## config.mk

```make
export PLATFORM = asap7
export DESIGN_NAME = fp32_div_seq_flat
export DESIGN_NICKNAME = d
export VERILOG_FILES = /design/src/rtl/fp32_div_if.sv /design/src/rtl/fp32_div_seq.sv /design/src/flat_wrapper.sv
export SDC_FILE = /design/constraint.sdc
export NUM_CORES = 1
export LEC_CHECK = 0
export ABC_AREA = 0
export BUFFER_PORTS_ARGS = -buffer_cell BUFx2_ASAP7_75t_R
export CORE_MARGIN = 3
export CORE_UTILIZATION = 61
export CORNER = WC
export CTS_BUF_LIST = BUFx4_ASAP7_75t_R
export CTS_CLUSTER_SIZE = 40
export DETAILED_ROUTE_END_ITERATION = 10
export GPL_ROUTABILITY_DRIVEN = 0
export PLACE_DENSITY = 0.84
export RECOVER_POWER = 100
export SLEW_MARGIN = 20
export SYNTH_ARGS = -nofsm -noshare
export SYNTH_HDL_FRONTEND = slang
export SYNTH_SLANG_ARGS = --single-unit
export TNS_END_PERCENT = 50
```

## constraint.sdc

```tcl
# times in ps, capacitances in fF
create_clock -name clk -period 720 [get_ports clk]
set_input_delay 36 -clock clk [delete_from_list [all_inputs] [get_ports clk]]
set_output_delay 36 -clock clk [all_outputs]
set_load 1 [all_outputs]
```

## src/rtl/fp32_div_if.sv

```systemverilog
// Operand/result handshake bundle for the sequential binary32 divider.
interface fp32_div_if;
  logic        start;
  logic [31:0] in1;
  logic [31:0] in2;
  logic [31:0] out;
  logic        busy;
  logic        done;

  modport master (output start, output in1, output in2, input out, input busy, input done);
  modport slave  (input start, input in1, input in2, output out, output busy, output done);
endinterface

```

## src/rtl/fp32_div_seq.sv

```systemverilog
// Iterative binary32 divider: restoring mantissa division, one quotient bit per clock,
// flush-to-zero on denormals, truncating rounding.
module fp32_div_seq (
  input  logic        clk,
  input  logic        rst_n,
  fp32_div_if.slave   bus
);
  localparam int unsigned EXPW = 8;
  localparam int unsigned FRW  = 23;
  localparam int unsigned MW   = 24;
  localparam int unsigned RW   = 26;
  localparam int unsigned QW   = 25;
  localparam int unsigned EW   = 10;
  localparam int unsigned CW   = 5;
  localparam logic [CW-1:0] LAST_BIT = CW'(QW - 1);
  localparam logic [31:0]   QNAN     = 32'h7FC0_0000;

  typedef enum logic [1:0] {IDLE, DIV, NORM} state_t;

  state_t               state, state_n;
  logic [CW-1:0]        count, count_n;
  logic [RW-1:0]        rem, rem_n;
  logic [QW-1:0]        quo, quo_n;
  logic [MW-1:0]        mb, mb_n;
  logic signed [EW-1:0] exp_q, exp_n;
  logic                 sign_q, sign_n;
  logic [31:0]          out_q, out_n;
  logic                 busy_q, busy_n;
  logic                 done_q, done_n;

  // Operand classification (denormals count as zero)
  logic [EXPW-1:0] e1, e2;
  logic [FRW-1:0]  f1, f2;
  logic            sign_in, zero1, zero2, inf1, inf2, nan1, nan2;
  logic            nan_case, inf_case, zero_case;

  assign e1        = bus.in1[30:23];
  assign e2        = bus.in2[30:23];
  assign f1        = bus.in1[22:0];
  assign f2        = bus.in2[22:0];
  assign sign_in   = bus.in1[31] ^ bus.in2[31];
  assign zero1     = (e1 == '0);
  assign zero2     = (e2 == '0);
  assign inf1      = (e1 == '1) && (f1 == '0);
  assign inf2      = (e2 == '1) && (f2 == '0);
  assign nan1      = (e1 == '1) && (f1 != '0);
  assign nan2      = (e2 == '1) && (f2 != '0);
  assign nan_case  = nan1 || nan2 || (zero1 && zero2) || (inf1 && inf2);
  assign inf_case  = inf1 || zero2;
  assign zero_case = zero1 || inf2;

  // Datapath helpers for the DIV and NORM steps
  logic                 q_bit;
  logic [RW-1:0]        rem_diff, rem_keep;
  logic signed [EW-1:0] norm_exp;
  logic [FRW-1:0]       norm_frac;

  assign q_bit     = (rem >= {2'b00, mb});
  assign rem_diff  = rem - {2'b00, mb};
  assign rem_keep  = q_bit ? rem_diff : rem;
  assign norm_exp  = quo[QW-1] ? exp_q : (exp_q - 10'sd1);
  assign norm_frac = quo[QW-1] ? quo[23:1] : quo[22:0];

  always_ff @(posedge clk or negedge rst_n) begin
    if (!rst_n) begin
      state  <= IDLE;
      count  <= '0;
      rem    <= '0;
      quo    <= '0;
      mb     <= '0;
      exp_q  <= '0;
      sign_q <= 1'b0;
      out_q  <= '0;
      busy_q <= 1'b0;
      done_q <= 1'b0;
    end else begin
      state  <= state_n;
      count  <= count_n;
      rem    <= rem_n;
      quo    <= quo_n;
      mb     <= mb_n;
      exp_q  <= exp_n;
      sign_q <= sign_n;
      out_q  <= out_n;
      busy_q <= busy_n;
      done_q <= done_n;
    end
  end

  always_comb begin
    state_n = state;
    count_n = count;
    rem_n   = rem;
    quo_n   = quo;
    mb_n    = mb;
    exp_n   = exp_q;
    sign_n  = sign_q;
    out_n   = out_q;
    busy_n  = busy_q;
    done_n  = 1'b0;
    case (state)
      IDLE: begin
        if (bus.start) begin
          if (nan_case) begin
            out_n  = QNAN;
            done_n = 1'b1;
          end else if (inf_case) begin
            out_n  = {sign_in, 8'hFF, 23'd0};
            done_n = 1'b1;
          end else if (zero_case) begin
            out_n  = {sign_in, 31'd0};
            done_n = 1'b1;
          end else begin
            rem_n   = {2'b01, f1};
            mb_n    = {1'b1, f2};
            exp_n   = $signed({2'b00, e1} - {2'b00, e2} + 10'd127);
            sign_n  = sign_in;
            quo_n   = '0;
            count_n = '0;
            busy_n  = 1'b1;
            state_n = DIV;
          end
        end
      end
      DIV: begin
        quo_n   = {quo[QW-2:0], q_bit};
        rem_n   = rem_keep << 1;
        count_n = count + CW'(1);
        if (count == LAST_BIT) state_n = NORM;
      end
      NORM: begin
        if (norm_exp >= 10'sd255)   out_n = {sign_q, 8'hFF, 23'd0};
        else if (norm_exp <= 10'sd0) out_n = {sign_q, 31'd0};
        else                          out_n = {sign_q, norm_exp[EXPW-1:0], norm_frac};
        done_n  = 1'b1;
        busy_n  = 1'b0;
        state_n = IDLE;
      end
      default: state_n = IDLE;
    endcase
  end

  assign bus.out  = out_q;
  assign bus.busy = busy_q;
  assign bus.done = done_q;
endmodule

```

## src/flat_wrapper.sv

```systemverilog
// flat-port wrapper written by rule: the top's interface ports become plain ports
module fp32_div_seq_flat 
  (clk, rst_n, bus_start, bus_in1, bus_in2, bus_out, bus_busy, bus_done);
  fp32_div_if bus_i ();
  input  logic clk;
  input  logic rst_n;
  input wire logic [$bits(bus_i.start)-1:0] bus_start;
  input wire logic [$bits(bus_i.in1)-1:0] bus_in1;
  input wire logic [$bits(bus_i.in2)-1:0] bus_in2;
  output wire logic [$bits(bus_i.out)-1:0] bus_out;
  output wire logic [$bits(bus_i.busy)-1:0] bus_busy;
  output wire logic [$bits(bus_i.done)-1:0] bus_done;
  assign bus_i.start = bus_start;
  assign bus_i.in1 = bus_in1;
  assign bus_i.in2 = bus_in2;
  assign bus_out = bus_i.out;
  assign bus_busy = bus_i.busy;
  assign bus_done = bus_i.done;
  fp32_div_seq u_core (.clk(clk), .rst_n(rst_n), .bus(bus_i));
endmodule
```

## asap7_excerpts/config.mk

```make
# From asap7/config.mk (excerpt)
# A value set with ?= is a default, which the design's own settings replace.
export DONT_USE_CELLS          = *x1p*_ASAP7* *xp*_ASAP7*
export DONT_USE_CELLS          += SDF* ICG*
export IO_PLACER_H             ?= M4
export IO_PLACER_V             ?= M5
export MIN_ROUTING_LAYER       ?= M2
export MIN_CLK_ROUTING_LAYER   ?= M4
export MAX_ROUTING_LAYER       ?= M7
```

## asap7_excerpts/tech.lef

```lef
# From asap7/lef/asap7_tech_1x_201209.lef (excerpt)
LAYER M2
  TYPE ROUTING ;
  DIRECTION HORIZONTAL ;
  WIDTH 0.018 ;
  PITCH 0.045 0.036 ;
END M2
LAYER M3
  TYPE ROUTING ;
  DIRECTION VERTICAL ;
  PITCH 0.036 ;
  WIDTH 0.018 ;
END M3
LAYER M4
  TYPE ROUTING ;
  DIRECTION HORIZONTAL ;
  PITCH 0.048 ;
  WIDTH 0.024 ;
END M4
LAYER M5
  TYPE ROUTING ;
  DIRECTION VERTICAL ;
  PITCH 0.048 ;
  WIDTH 0.024 ;
END M5
LAYER M6
  TYPE ROUTING ;
  DIRECTION HORIZONTAL ;
  PITCH 0.064 ;
  WIDTH 0.032 ;
END M6
LAYER M7
  TYPE ROUTING ;
  DIRECTION VERTICAL ;
  PITCH 0.064 ;
  WIDTH 0.032 ;
  TYPE ROUTING ;
  DIRECTION VERTICAL ;
END M7
# From asap7/lef/asap7sc7p5t_28_R_1x_220121a.lef (excerpt)
SITE asap7sc7p5t
  CLASS CORE ;
  SIZE 0.054 BY 0.270 ;
END asap7sc7p5t
```

## asap7_excerpts/setRC.tcl

```tcl
# From asap7/setRC.tcl (excerpt)
# Resistance in kohm and capacitance in fF, per um of wire. Final timing uses extracted values instead.
set_layer_rc -layer M2 -resistance 4.62311E-02 -capacitance 1.84542E-01
set_layer_rc -layer M3 -resistance 3.63251E-02 -capacitance 1.53955E-01
set_layer_rc -layer M4 -resistance 2.03083E-02 -capacitance 1.89434E-01
set_layer_rc -layer M5 -resistance 1.93005E-02 -capacitance 1.71593E-01
set_layer_rc -layer M6 -resistance 1.18619E-02 -capacitance 1.76146E-01
set_layer_rc -layer M7 -resistance 1.25311E-02 -capacitance 1.47030E-01
set_wire_rc -signal -resistance 3.23151E-02 -capacitance 1.73323E-01
set_wire_rc -clock -resistance 5.13971E-02 -capacitance 1.44549E-01
```

## asap7_excerpts/cells.lib

```liberty
/* Parts of the Liberty data used for synthesis and timing (excerpt, values as in the source). It
   holds, for a selection of cell families, the type with the most instances after synthesis (run
   1). Some cells of the worst setup path after layout (run 1) are included. Some of that path's
   arcs have their delay table, with only the index points near the path's slews and loads. Of an
   arc's conditions, only those that set its delay on the path are kept. Units and nominal
   conditions, the same in each file, are given once. Everything else is left out. */
/* asap7/lib/NLDM/asap7sc7p5t_AO_RVT_SS_nldm_211120.lib.gz */
library (asap7sc7p5t_AO_RVT_SS_nldm_211120) {
  delay_model : table_lookup;
  capacitive_load_unit (1,ff);
  leakage_power_unit : "1pW";
  time_unit : "1ps";
  voltage_unit : "1V";
  nom_temperature : 100;
  nom_voltage : 0.63;
  operating_conditions (PVT_0P63V_100C) {
    process : 1;
    temperature : 100;
    voltage : 0.63;
  }
  lu_table_template (delay_template_7x7_x1) {
    variable_1 : input_net_transition;
    variable_2 : total_output_net_capacitance;
  }
  cell (AO211x2_ASAP7_75t_R) {
    area : 0.23328;
    pin (Y) {
      direction : output;
      function : "(A1 * A2) + (B) + (C)";
      max_capacitance : 92.16;
      timing () {
        related_pin : "A1";
        timing_sense : positive_unate;
        timing_type : combinational;
        cell_rise (delay_template_7x7_x1) {
          index_1 ("20, 40");
          index_2 ("1.44, 2.88");
          values ( \
            "43.254, 49.429", \
            "50.1375, 56.2058" \
          );
        }
      }
    }
    pin (A1) {
      direction : input;
      capacitance : 0.843544;
    }
    pin (A2) {
      direction : input;
      capacitance : 0.793978;
    }
    pin (B) {
      direction : input;
      capacitance : 0.768002;
    }
    pin (C) {
      direction : input;
      capacitance : 0.807729;
    }
  }
  cell (AO21x1_ASAP7_75t_R) {
    area : 0.08748;
    leakage_power () {
      value : 1595.57;
    }
    pin (Y) {
      direction : output;
      function : "(A1 * A2) + (B)";
      max_capacitance : 46.08;
    }
    pin (A1) {
      direction : input;
      capacitance : 0.514506;
    }
    pin (A2) {
      direction : input;
      capacitance : 0.528252;
    }
    pin (B) {
      direction : input;
      capacitance : 0.529141;
    }
  }
}
/* asap7/lib/NLDM/asap7sc7p5t_INVBUF_RVT_SS_nldm_220122.lib.gz */
library (asap7sc7p5t_INVBUF_RVT_SS_nldm_211120) {
  cell (INVx1_ASAP7_75t_R) {
    area : 0.04374;
    leakage_power () {
      value : 707.158;
    }
    pin (Y) {
      direction : output;
      function : "!A";
      max_capacitance : 46.08;
    }
    pin (A) {
      direction : input;
      capacitance : 0.578766;
    }
  }
}
/* asap7/lib/NLDM/asap7sc7p5t_OA_RVT_SS_nldm_211120.lib.gz */
library (asap7sc7p5t_OA_RVT_SS_nldm_211120) {
  lu_table_template (delay_template_7x7_x1) {
    variable_1 : input_net_transition;
    variable_2 : total_output_net_capacitance;
  }
  cell (OAI21x1_ASAP7_75t_R) {
    area : 0.11664;
    pin (Y) {
      direction : output;
      function : "(!A1 * !A2) + (!B)";
      max_capacitance : 46.08;
      timing () {
        related_pin : "A2";
        timing_sense : negative_unate;
        timing_type : combinational;
        cell_fall (delay_template_7x7_x1) {
          index_1 ("40, 80, 160");
          index_2 ("2.88, 5.76, 11.52, 23.04");
          values ( \
            "29.7873, 42.5537, 67.5374, 117.713", \
            "38.1555, 52.697, 78.3975, 128.618", \
            "50.472, 68.7485, 98.4103, 150.549" \
          );
        }
      }
    }
    pin (A1) {
      direction : input;
      capacitance : 1.02824;
    }
    pin (A2) {
      direction : input;
      capacitance : 0.874367;
    }
    pin (B) {
      direction : input;
      capacitance : 1.16756;
    }
  }
}
/* asap7/lib/NLDM/asap7sc7p5t_SEQ_RVT_SS_nldm_220123.lib */
library (asap7sc7p5t_SEQ_RVT_SS_nldm_220123) {
  cell (DFFASRHQNx1_ASAP7_75t_R) {
    area : 0.37908;
    leakage_power () {
      value : 4004.39;
    }
    pin (QN) {
      direction : output;
      function : "IQN";
      max_capacitance : 46.08;
    }
    pin (CLK) {
      direction : input;
      capacitance : 0.433982;
    }
    pin (D) {
      direction : input;
      capacitance : 0.527811;
    }
    pin (RESETN) {
      direction : input;
      capacitance : 0.704025;
    }
    pin (SETN) {
      direction : input;
      capacitance : 1.02641;
    }
    ff (IQN,IQNN) {
      clear : "!SETN";
      clocked_on : "CLK";
      next_state : "!D";
      preset : "!RESETN";
    }
  }
}
/* asap7/lib/NLDM/asap7sc7p5t_SIMPLE_RVT_SS_nldm_211120.lib.gz */
library (asap7sc7p5t_SIMPLE_RVT_SS_nldm_211120) {
  lu_table_template (delay_template_7x7_x1) {
    variable_1 : input_net_transition;
    variable_2 : total_output_net_capacitance;
  }
  cell (AND4x1_ASAP7_75t_R) {
    area : 0.10206;
    pin (Y) {
      direction : output;
      function : "(A * B * C * D)";
      max_capacitance : 46.08;
      timing () {
        related_pin : "C";
        timing_sense : positive_unate;
        timing_type : combinational;
        cell_rise (delay_template_7x7_x1) {
          index_1 ("40, 80, 160");
          index_2 ("0.72, 1.44");
          values ( \
            "49.8562, 56.3401", \
            "56.5809, 63.245", \
            "67.1989, 74.1178" \
          );
        }
      }
    }
    pin (A) {
      direction : input;
      capacitance : 0.553061;
    }
    pin (B) {
      direction : input;
      capacitance : 0.510941;
    }
    pin (C) {
      direction : input;
      capacitance : 0.507309;
    }
    pin (D) {
      direction : input;
      capacitance : 0.526481;
    }
  }
  cell (FAx1_ASAP7_75t_R) {
    area : 0.20412;
    pin (CON) {
      direction : output;
      function : "(!A * !B) + (!A * !CI) + (!B * !CI)";
      max_capacitance : 46.08;
      timing () {
        related_pin : "CI";
        timing_sense : negative_unate;
        timing_type : combinational;
        when : "(!A * B)";
        cell_rise (delay_template_7x7_x1) {
          index_1 ("10, 20");
          index_2 ("1.44, 2.88, 5.76");
          values ( \
            "38.8267, 57.3897, 94.336", \
            "41.5366, 60.1928, 97.097" \
          );
        }
      }
    }
    pin (SN) {
      direction : output;
      function : "(A * B * !CI) + (A * !B * CI) + (!A * B * CI) + (!A * !B * !CI)";
      max_capacitance : 46.08;
    }
    pin (A) {
      direction : input;
      capacitance : 1.68142;
    }
    pin (B) {
      direction : input;
      capacitance : 1.83977;
    }
    pin (CI) {
      direction : input;
      capacitance : 1.3961;
    }
  }
  cell (NAND2x1_ASAP7_75t_R) {
    area : 0.08748;
    pin (Y) {
      direction : output;
      function : "(!A) + (!B)";
      max_capacitance : 46.08;
      timing () {
        related_pin : "A";
        timing_sense : negative_unate;
        timing_type : combinational;
        cell_rise (delay_template_7x7_x1) {
          index_1 ("80, 160");
          index_2 ("5.76, 11.52, 23.04");
          values ( \
            "75.6876, 112.783, 186.234", \
            "102.907, 143.096, 216.843" \
          );
        }
      }
    }
    pin (A) {
      direction : input;
      capacitance : 0.924899;
    }
    pin (B) {
      direction : input;
      capacitance : 0.924444;
    }
  }
}
```

== After elaboration in Yosys (flattened, before gate mapping) ==
Cells that the tools add are included.

* Register bits after elaboration: 127
* Output and inout bits: 34

* Add/sub/neg operators: 5
* $lt $le $gt $ge: 3
* Eq/ne operators: 11
* Muxes and demuxes: 41
* Bitwise logic cells: 4
* Reductions and logical operators: 25

{| class="wikitable"
|+ Operators with widths
! operator !! number
|-
| $mux W32 || 4
|-
| $mux W25 || 5
|-
| $mux W26 || 4
|-
| $pmux W32 S2 || 1
|-
| $mux W31 || 2
|-
| $pmux W26 S2 || 1
|-
| $pmux W25 S2 || 1
|-
| $logic_not A23 Y1 || 2
|-
| $reduce_bool A23 Y1 || 2
|-
| $ge A26 B24 Y1 || 1
|-
| $sub A25 B24 Y25 || 1
|-
| $mux W23 || 1
|-
| $mux W5 || 4
|-
| $reduce_and A5 Y1 || 4
|-
| $eq A8 B8 Y1 const B || 2
|-
| $logic_not A8 Y1 || 2
|-
| $add A10 B7 Y10 const B || 1
|-
| $ge A10 B9 Y1 const B || 1
|-
| $le A10 B1 Y1 const B || 1
|-
| $mux W10 || 1
|-
| $mux W2 || 5
|-
| $pmux W5 S2 || 1
|-
| $sub A10 B2 Y10 const B || 1
|-
| $sub A8 B8 Y9 || 1
|-
| 17 further kinds || 40
|}

== Longest topological paths before layout ==
Gate-level depths: netlist (run 1).

* Depth after elaboration: 8
* Mapped depth: 13
* Mapped depth without buffers: 13

== Least setup slack after synthesis (run 1) ==
No wires, ideal clock.

* Kind: register to register
* Start: reg u_core.mb[0]
* End: reg u_core.rem[23]
* Library setup time: 38.5 ps
* Arrival: 576.3 ps
* Data required time: 681.5 ps
* Path slack: 105.2 ps
* Stages on the path, launching flop included: 13
* Path buffers: 1
* Clock period less this slack: 614.8 ps
* Cell sequence: DFFASRHQNx1 > INVx1 > AND2x2 > FAx1 > AO21x1 > AO211x2 > AND3x1 > OA31x2 > OAI21x1 > BUFx3 > AND2x2 > AO32x1 > NOR3x1

* Word-level cells in the longest chain between the ends: 3

{| class="wikitable"
|+ RTL lines
! item !! RTL line !! source
|-
| start: declaration || fp32_div_seq.sv:24 || <nowiki>logic [MW-1:0] mb, mb_n;</nowiki>
|-
| start signal: assignment || fp32_div_seq.sv:81 || <nowiki>mb <= mb_n;</nowiki>
|-
| $sub A25 B24 Y25 / $ge A26 B24 Y1 (equally long branches) || fp32_div_seq.sv:59, fp32_div_seq.sv:58 ||
|-
| $mux W25 * || fp32_div_seq.sv:60 || <nowiki>assign rem_keep = q_bit ? rem_diff : rem;</nowiki>
|-
| $pmux W26 S2 * || fp32_div_seq.sv:101 || <nowiki>case (state)</nowiki>
|-
| end signal: assignment || fp32_div_seq.sv:79 || <nowiki>rem <= rem_n;</nowiki>
|-
| end: declaration || fp32_div_seq.sv:22 || <nowiki>logic [RW-1:0] rem, rem_n;</nowiki>
|}

Mark *: on every way between the ends. The rest lies on a longest branch, timed or not.
A chain may end at the register's enable or synchronous reset.

== Worst setup path after layout (run 1) ==
* Start: reg u_core.mb[0]
* End: reg u_core.rem[24]

Same word-level chain as after synthesis.

== The excerpt's cells in the synthesized netlist (run 1) ==
{| class="wikitable"
|+ Instances and area
! cell !! number !! total area (um^2)
|-
| DFFASRHQNx1 || 127 || 48.143
|-
| INVx1 || 98 || 4.287
|-
| AO21x1 || 94 || 8.223
|-
| NAND2x1 || 44 || 3.849
|-
| OAI21x1 || 18 || 2.100
|-
| AND4x1 || 12 || 1.225
|-
| AO211x2 || 3 || 0.700
|-
| FAx1 || 3 || 0.612
|-
| other types (35) || 491 || 58.218
|-
| all cells || 890 || 127.356
|}

== Worst setup path after layout (run 1), arc by arc ==
Loads are pin plus wire capacitance. Wire resistance can move a delay away from a plain table lookup.

* Kind: register to register
* Launch clock arrival: 114.4 ps

{| class="wikitable"
|+ Arc by arc
! cell !! pins !! edges !! input wire delay (ps) !! slew at the input (ps) !! fanout !! load capacitance (fF) !! arc delay (ps)
|-
| DFFASRHQNx1 || CLK->QN || rise->rise || 0.0 || 42.1 || 3 || 2.02 || 102.0
|-
| INVx1 || A->Y || rise->fall || 0.2 || 50.4 || 2 || 1.17 || 23.5
|-
| AND2x2 || A->Y || fall->fall || 0.1 || 24.3 || 1 || 1.44 || 36.5
|-
| FAx1 || CI->CON || fall->rise || 0.1 || 15.4 || 2 || 1.66 || 43.2
|-
| AO21x1 || B->Y || rise->rise || 0.1 || 82.5 || 2 || 2.21 || 49.0
|-
| AO211x2 || A1->Y || rise->rise || 0.3 || 39.9 || 3 || 2.05 || 52.6
|-
| AND3x1 || B->Y || rise->rise || 0.2 || 25.6 || 3 || 2.51 || 52.0
|-
| OA31x2 || A2->Y || rise->rise || 0.4 || 45.5 || 6 || 4.56 || 62.5
|-
| OAI21x1 || A2->Y || rise->fall || 0.3 || 43.9 || 13 || 10.02 || 61.2
|-
| NAND2x1 || A->Y || fall->rise || 1.5 || 106.1 || 8 || 6.60 || 89.6
|-
| AND4x1 || C->Y || rise->rise || 1.4 || 120.9 || 1 || 0.66 || 61.4
|-
| OR3x1 || A->Y || rise->rise || 0.1 || 25.8 || 1 || 0.77 || 26.4
|}

* Arrival: 778.7 ps
* Data required time: 805.6 ps
* Path slack: 26.9 ps

==> out/metrics.cfg, run 1 <==
[outcome]
violations=max-slew violations
status=complete, but fails checks

[cts]
cts.sinks=127
cts_buffer_depth=2
clk_pin_slew_ps=42
cts_buffers=17
cts_tree=built
root_buffer=BUFx4
h-tree-depth=4
clk_latency_ps=116
postCtsSetupRepairBufs=0

[run]
cap_viol_max_count=0

[synth]
ys_types=43
synth_cells=890
ys_seq_area_frac=0.378
yosysWarnings=1
avgSynthCellArea_um2=0.143
synth_ff_type=DFFASRHQNx1
syn_area_um2=127
ys_ff_latch=127
async_flop_share=1.00

[final_layout]
synthToLayoutAreaGrowth_pct=19.9
final_area_um2=153
n_fill_cell=965
layout-drive-gt1-share=0.403
register_area_um2=48.1
multiInputGateArea_um2=70.8
n_antenna_cell=0
nNetsFinal=1279

[worst_hold_path]
worstHoldStart=bus_in2[22]
hold_path_end=u_core.mb[22]
min_path_type=in2reg
whs_path_depth=4

[die]
fp.dieW_um=20.4
ios=101
fp.dieArea_um2=418
dieHeight_um=20.4
row_count=52
core_um2=202
start_util=0.629

[global_routing]
grt_max_degree=81
grt_pass1_wl_mm=4.72
grt_use_total=0.0873
grt_pass1_vias=9075
grt-ovfl-total=0

[critical_path]
cp_slowest_stage_delay_ps=102
critical-path-slowest-cell=DFFASRHQNx1
r2r_slack_ps=27
worstReg2RegEnd=u_core.rem[24]
r2r_start=u_core.mb[0]
required_ps=806
crit_arrival_ps=779
crit_path_end_kind=flip-flop
path_class=reg2reg
path_cells=INVx1, AND2x2, FAx1, AO21x1, AO211x2, AND3x1, OA31x2, OAI21x1, NAND2x1, AND4x1, OR3x1
cp-start-kind=flip-flop
reg2reg_depth=11
cp_num_buf_inv=1
worst-path-max-fanout=13
critPathTopFamily=simple AND/OR/NAND/NOR gates

[detailed_routing]
detail-route-antenna-nets=0
drt_iter0_drc=354
drc_errors=0
avgRoutedWirePerCell_um=2.31
firstDrtPassIters=4
vias=10197
vias_per_cell=7.69
wl_mm=3.06

[placed_design]
place_area_um2=141
port_buffers=100
place_hpwl_mm=2.19

[sta]
max_freq_mhz=1440
drv_slew=129
skew_ps=10.2
hold_viol=0
worstMarginPinSlew_ps=556
slew_headroom=-0.738
final-setup-viol-count=0
rsz0062_at_grt=no
fin_crit_sh=0.963
tns_ps=0
final.min_clock_period_ps=693

[power_and_ir_drop]
power.leakage_nw=1470
p_per_area_nw_per_um2=8130
power_w=0.00124
ir_drop_mv=3.22

## report_power, final
group,switching [W],internal (W),leakage (nW)
logic,0.000337,0.000460,1120
registers,0.0000816,0.000237,285
clock network,0.0000792,0.0000458,59.0
## logic make-up (layout without fill, tap and decap cells)
logic type / count (synthesis) / after routing / share of synthesized area
buf+inv: 149 / 355 / 0.0647
flops: 127 / 127 / 0.378
compound gates: 280 / 280 / 0.266
fa+ha+maj: 21 / 21 / 0.0234
simple gates: 238 / 238 / 0.174
xor+xnor: 74 / 74 / 0.0932
other cells: 1 / 127 / 0.000343
## stage by stage
stage	std cells	worst slack, ps	utilization	hold WS, ps
6_report	1326	26.9	0.755	8.23
5_1_grt	1326	3.83	0.755	0.642
4_1_cts	1319	35.1	0.754	0.366
3_5_place_dp	1189	45.3	0.696	74.8
3_3_place_gp	1189	54.7	0.696	74.2
2_1_floorplan	1016	105	-	7.75
## repair_timing
action | in CTS | in global routing
endpoints found under the setup margin | 0 | 0
hold buffers | 98 | 7
hold endpoints to repair | 129 | 7
## cells in the mapped netlist (all sizes together) (19+ instances only)
cell       instances  area (µm²)
AND2              66        5.77
AND3              40        3.50
AO21              94        8.22
BUF               49        3.82
DFFASRHQN        127        48.1
INV              100        4.42
NAND2             46        4.14
NOR2              19        1.66
OA21              24        2.45
OAI22             48        7.00
XNOR2             67        10.7
## registers in the layout, summed over array words and instances, names as in the netlist
name / count
u_core.bus.busy: 1
u_core.exp_q: 10
u_core.sign_q: 1
u_core.state: 2
u_core.quo: 25
u_core.rem: 26
u_core.bus.done: 1
u_core.mb: 24
u_core.count: 5
u_core.bus.out: 32
## cell type report
class,count,area share
repair buffers,223,0.107
clock buffers,17,0.0114
tie cells,127,0.0364
multi-input cells,613,0.464
well taps,104,0.0199
inverters,100,0.0289
flip-flops and latches,127,0.315
clock inverters,15,0.0181
## cell usage in the layout, fill, tap and decap left out, types with 4 or more instances in the layout
master	count
TIEHIx1	127
AO31x2	5
DFFASRHQNx1	127
OA21x2	24
NOR3x1	4
NAND2x1	46
XOR2x2	7
BUFx2	222
BUFx4	18
AND3x1	40
AO222x2	18
AOI21x1	12
AND2x2	66
OR4x1	14
OAI22x1	48
AO22x1	4
AO32x1	16
OR2x2	6
XNOR2x2	67
OR3x1	16
MAJx2	18
OAI21x1	18
OA211x2	16
AND4x1	12
AO221x1	9
INVx1	98
NOR2x1	19
AOI22x1	5
OR5x1	9
AO21x1	94
## layer usage
metal / vias up / wire (µm) / track usage
M3: 975 / 1480 / 0.174
M1: 3684 / - / -
M4: 125 / 549 / 0.0439
M7: - / 0 / 0
M2: 5411 / 896 / 0.183
M5: 2 / 141 / 0.0264
M6: 0 / 0 / 0
## tightest hold or removal path, delay by kind of cell
| family | cells | cell delay [ps] |
|---|---|---|
| buffers and inverters | 2 | 55 |
| AOI/OAI and AO/OA | 1 | 30 |
| and+or+nand+nor | 1 | 27 |
## worst max-delay path by stage
stage                       startpoint             end  slack [ps]  cells past startpoint
after floorplan           u_core.mb[0]  u_core.rem[23]         105                     12
after global placement    u_core.mb[0]  u_core.rem[24]          55                     11
after detailed placement  u_core.mb[0]  u_core.rem[24]          45                     11
after CTS                 u_core.mb[0]  u_core.rem[24]          35                     11
after global routing      u_core.mb[0]  u_core.rem[24]           4                     11
final                     u_core.mb[0]  u_core.rem[24]          27                     11
Note: power is estimated with default switching activity, not from simulation.
==> run 2: changes to the inputs <==
- GPL_TIMING_DRIVEN: unset -> 0
==> out/metrics.cfg, run 2 (synthesized netlist as in run 1, its figures left out) <==
[cts]
cts.sinks=127
cts_buffer_depth=2
h-tree-depth=4
root_buffer=BUFx4
clk_latency_ps=114
cts_buffers=17
clk_pin_slew_ps=40
cts_tree=built

[worst_hold_path]
worstHoldStart=bus_in2[15]
hold_path_end=u_core.mb[15]
whs_path_depth=4
min_path_type=in2reg

[critical_path]
worstReg2RegEnd=u_core.rem[23]
r2r_slack_ps=13
path_class=reg2reg
crit_arrival_ps=789
cp-start-kind=flip-flop
required_ps=802
worst-path-max-fanout=10
crit_path_end_kind=flip-flop
r2r_start=u_core.mb[0]
reg2reg_depth=12

[placed_design]
dpl.cell_count=1221
port_buffers=99
place_hpwl_mm=2.30
place_ws_ps=32.7

[power_and_ir_drop]
clkPwrFrac=0.096
ir_drop_mv=3.26
p_int_w=0.000751
p_sw_w=0.000499
switching_share=0.399
p_per_area_nw_per_um2=8090
seq_power_share=0.247
power_w=0.00125
power.leakage_nw=1510
pwr-share-comb=0.656

[sta]
tns_ps=0
fin_ws_ps=12.7
final.min_clock_period_ps=707
drv_slew=106
slew_headroom=-0.240
skew_ps=9.54
final-setup-viol-count=0
rsz0062_at_grt=no
hold_viol=0
worstMarginPinSlew_ps=397
max_freq_mhz=1410
fin_crit_sh=0.982

[final_layout]
layout-drive-gt1-share=0.417
synthToLayoutAreaGrowth_pct=21.5
layout_common_cells=244 x BUFx2, 127 x DFFASRHQNx1, 127 x TIEHIx1
final_common_cell=BUFx2
layout.cells.non_filler=1354
largest_reg_flops=32
n_fill_cell=996
n_antenna_cell=0
nNetsFinal=1307

[detailed_routing]
avgRoutedWirePerCell_um=2.28
wirelength_m2_um=925
wl_mm=3.09
dr_wl_m4_um=542
firstDrtPassIters=4
vias=10281
drt_iter0_drc=383
m3_length_mm=1.50
drc_errors=0
detail-route-antenna-nets=0
vias_per_cell=7.59

[global_routing]
grt_pass1_vias=9234
grt-ovfl-total=0
grt_pass1_wl_mm=4.74
grt_use_total=0.0875
grt_max_degree=54

[die]
core_um2=202
start_util=0.629
row_count=52
fp.dieArea_um2=418
dieHeight_um=20.4
fp.dieW_um=20.4
ios=101

[run]
cap_viol_max_count=0

[outcome]
violations=max-slew violations
status=complete, but fails checks

run 2: changes by cell type in the layout (fill, tap and decap cells not counted), moves of 2 or more:
cell,delta
BUFx2,+22
BUFx3,+4
BUFx4f,+2
INVx2,-2
INVx3,+2
run 2: layout make-up:
class                      count  area (µm²)  share of cell area
multi-input combinational    613        70.9               0.458
sequential                   127        48.1               0.311
timing repair buffer         202        14.8              0.0954
tap                          104        3.03              0.0196
inverter                     100        4.40              0.0285
tie                          127        5.55              0.0359
clock buffer                  18        1.84              0.0119
buffer                        49        3.72              0.0240
clock inverter                14        2.38              0.0154
run 2: layer usage:
metal / up-vias / GRT usage
M1: 3740 / -
M2: 5466 / 0.184
M3: 958 / 0.177
M4: 113 / 0.0426
M5: 2 / 0.0234
M6: 2 / 0
M7: - / 0
run 2: stage by stage:
| step | hold slack, ps | utilization | area [µm²] |
|---|---|---|---|
| finish | 7.25 | 0.764 | 155 |
| global route | 0.346 | 0.764 | 155 |
| CTS | 0.157 | 0.766 | 155 |
| detailed placement | 45.2 | 0.712 | 144 |
| global placement | 75.2 | 0.707 | 143 |
| floorplan | 7.75 | - | 133 |
run 2: critical path, stage by stage (launching register included):
cell and delay (ps):
DFFASRHQNx1 102, INVx1 28, AND2x2 38, FAx1 43
AO21x1 49, AO211x2 54, AND3x1 55, OA31x2 66
OAI21x1 36, BUFx3 54, AND2x2 63, AO32x1 61
NOR3x1 22
run 2: how the worst max path moves through the flow:
stage	start	to	slack, ps	cells past startpoint
finish	u_core.mb[0]	u_core.rem[23]	13	12
floorplan	u_core.mb[0]	u_core.rem[23]	105	12
global route	u_core.mb[0]	u_core.rem[23]	2	12
detailed placement	u_core.mb[0]	u_core.rem[24]	33	12
global placement	u_core.mb[0]	u_core.rem[24]	35	12
CTS	u_core.mb[0]	u_core.rem[24]	22	12
run 2: what timing repair did:
item / in CTS / in global routing
hold buffers: 92 / 9
endpoints found under the hold margin: 176 / 9
endpoints found under the setup margin: 0 / 1
gates resized for setup: 0 / 1
setup buffers: 0 / 0
run 2: power groups by stage:
stage	registers [W]	logic (W)	clock network, W
4_1_cts	0.000308	0.000810	0.000121
5_1_grt	0.000314	0.000849	0.000126
3_3_place_gp	0.000312	0.000791	0
3_5_place_dp	0.000312	0.000801	0
6_report	0.000310	0.000821	0.000120
2_1_floorplan	0.000302	0.000720	0
==> run 3: changes to the inputs <==
- SETUP_SLACK_MARGIN: unset -> 50.0
==> out/metrics.cfg, run 3 (synthesized netlist as in run 1, its figures left out) <==
[detailed_routing]
firstDrtPassIters=4
vias=10258
vias_per_cell=7.52
wl_mm=3.11
detail-route-antenna-nets=0
drc_errors=0
avgRoutedWirePerCell_um=2.28
drt_iter0_drc=362

[sta]
fin_crit_sh=0.963
final.min_clock_period_ps=693
hold_viol=0
tns_ps=0
slew_headroom=-0.200
skew_ps=10.1
max_freq_mhz=1440
worstMarginPinSlew_ps=384
final-setup-viol-count=0
drv_slew=106
rsz0062_at_grt=yes

[final_layout]
synthToLayoutAreaGrowth_pct=22.1
n_antenna_cell=0
nNetsFinal=1318
layout-drive-gt1-share=0.422
largest_reg_flops=32
final_area_um2=156
final_common_cell=BUFx2
layout_common_cells=255 x BUFx2, 127 x DFFASRHQNx1, 127 x TIEHIx1

[cts]
cts_buffer_depth=2
cts_tree=built
cts.sinks=127
cts_buffers=17
root_buffer=BUFx4
clk_latency_ps=115
h-tree-depth=4
clk_pin_slew_ps=39

[run]
cap_viol_max_count=0

[power_and_ir_drop]
p_per_area_nw_per_um2=8110
power.leakage_nw=1520
ir_drop_mv=3.34

[placed_design]
place_hpwl_mm=2.30
port_buffers=99
place_area_um2=144

[critical_path]
worst-path-max-fanout=10
crit_arrival_ps=775
cp-start-kind=flip-flop
path_class=reg2reg
crit_path_end_kind=flip-flop
required_ps=802

[die]
start_util=0.629
fp.dieArea_um2=418
fp.dieW_um=20.4
row_count=52
dieHeight_um=20.4
ios=101
core_um2=202

[global_routing]
grt-ovfl-total=0
grt_max_degree=54
grt_use_total=0.0876
grt_pass1_wl_mm=4.74
grt_pass1_vias=9252

[worst_hold_path]
min_path_type=in2reg

[outcome]
status=complete, but fails checks
violations=max-slew violations

## run 3: stage by stage
step | hold WS, ps | std cells | setup WS (ps) | utilization | power (W)
2_1_floorplan | 7.75 | 1016 | 105 | - | 0.00102
3_3_place_gp | 75.2 | 1219 | 34.9 | 0.707 | 0.00110
3_5_place_dp | 45.2 | 1221 | 32.7 | 0.712 | 0.00111
4_1_cts | 0.157 | 1347 | 53.4 | 0.767 | 0.00124
5_1_grt | 0.298 | 1365 | 22.0 | 0.768 | 0.00130
6_report | 5.71 | 1365 | 26.7 | 0.768 | 0.00126
## run 3: path summary, 6_finish.rpt
kind | start | depth (start not counted) | slack (ps) | to
worst max-delay path | u_core.mb[0] | 12 | 27 | u_core.rem[24]
worst min-delay path | bus_in2[12] | 4 | 6 | u_core.mb[12]
worst max register to register | u_core.mb[0] | 12 | 27 | u_core.rem[24]
worst min register to register | u_core.bus.out[8] | 1 | 81 | u_core.bus.out[8]
max in group asynchronous | rst_n | 6 | 414 | u_core.exp_q[2]
min in group asynchronous | rst_n | 5 | 41 | u_core.mb[22]
## run 3: repair_timing
item / CTS / global route
setup buffers: 2 / 11
endpoints found under the setup margin: 8 / 12
resized for setup: 2 / 2
pin swaps: 0 / 1
endpoints found under the hold margin: 176 / 7
hold buffers: 92 / 7
## run 3: layout make-up
cell class / count / area, µm²
well taps: 104 / 3.03
repair buffers: 213 / 15.6
inverters: 100 / 4.42
multi-input cells: 613 / 70.8
flip-flops and latches: 127 / 48.1
plain buffers: 49 / 3.76
clock buffers: 18 / 1.84
tie cells: 127 / 5.55
fillers: 983 / 46.9
clock inverters: 14 / 2.38
## run 3: worst max-delay path, stage by stage, from the launching register on
cell and delay, ps:
DFFASRHQNx1 95, INVx1 25, AND2x2 38, FAx1 43, AO21x1 46, AO211x2 52
AND3x1 60, OA31x2 66, OAI21x1 38, BUFx6f 46, NAND2x1 63, AND4x1 61
OR3x1 25
## run 3: routing by layer
layer  GRT usage  routed length (µm)  vias up
M1             -                   -     3762
M2         0.185                 934     5450
M3         0.175                1510      935
M4        0.0408                 546      111
M5        0.0260                 123        0
M6             0                   0        0
M7             0                   0        -
## run 3: where the power goes
| group | total (W) | internal (W) | switching (W) |
|---|---|---|---|
| combinational | 0.000833 | 0.000475 | 0.000357 |
| clock | 0.000121 | 0.0000459 | 0.0000746 |
| sequential | 0.000308 | 0.000237 | 0.0000705 |
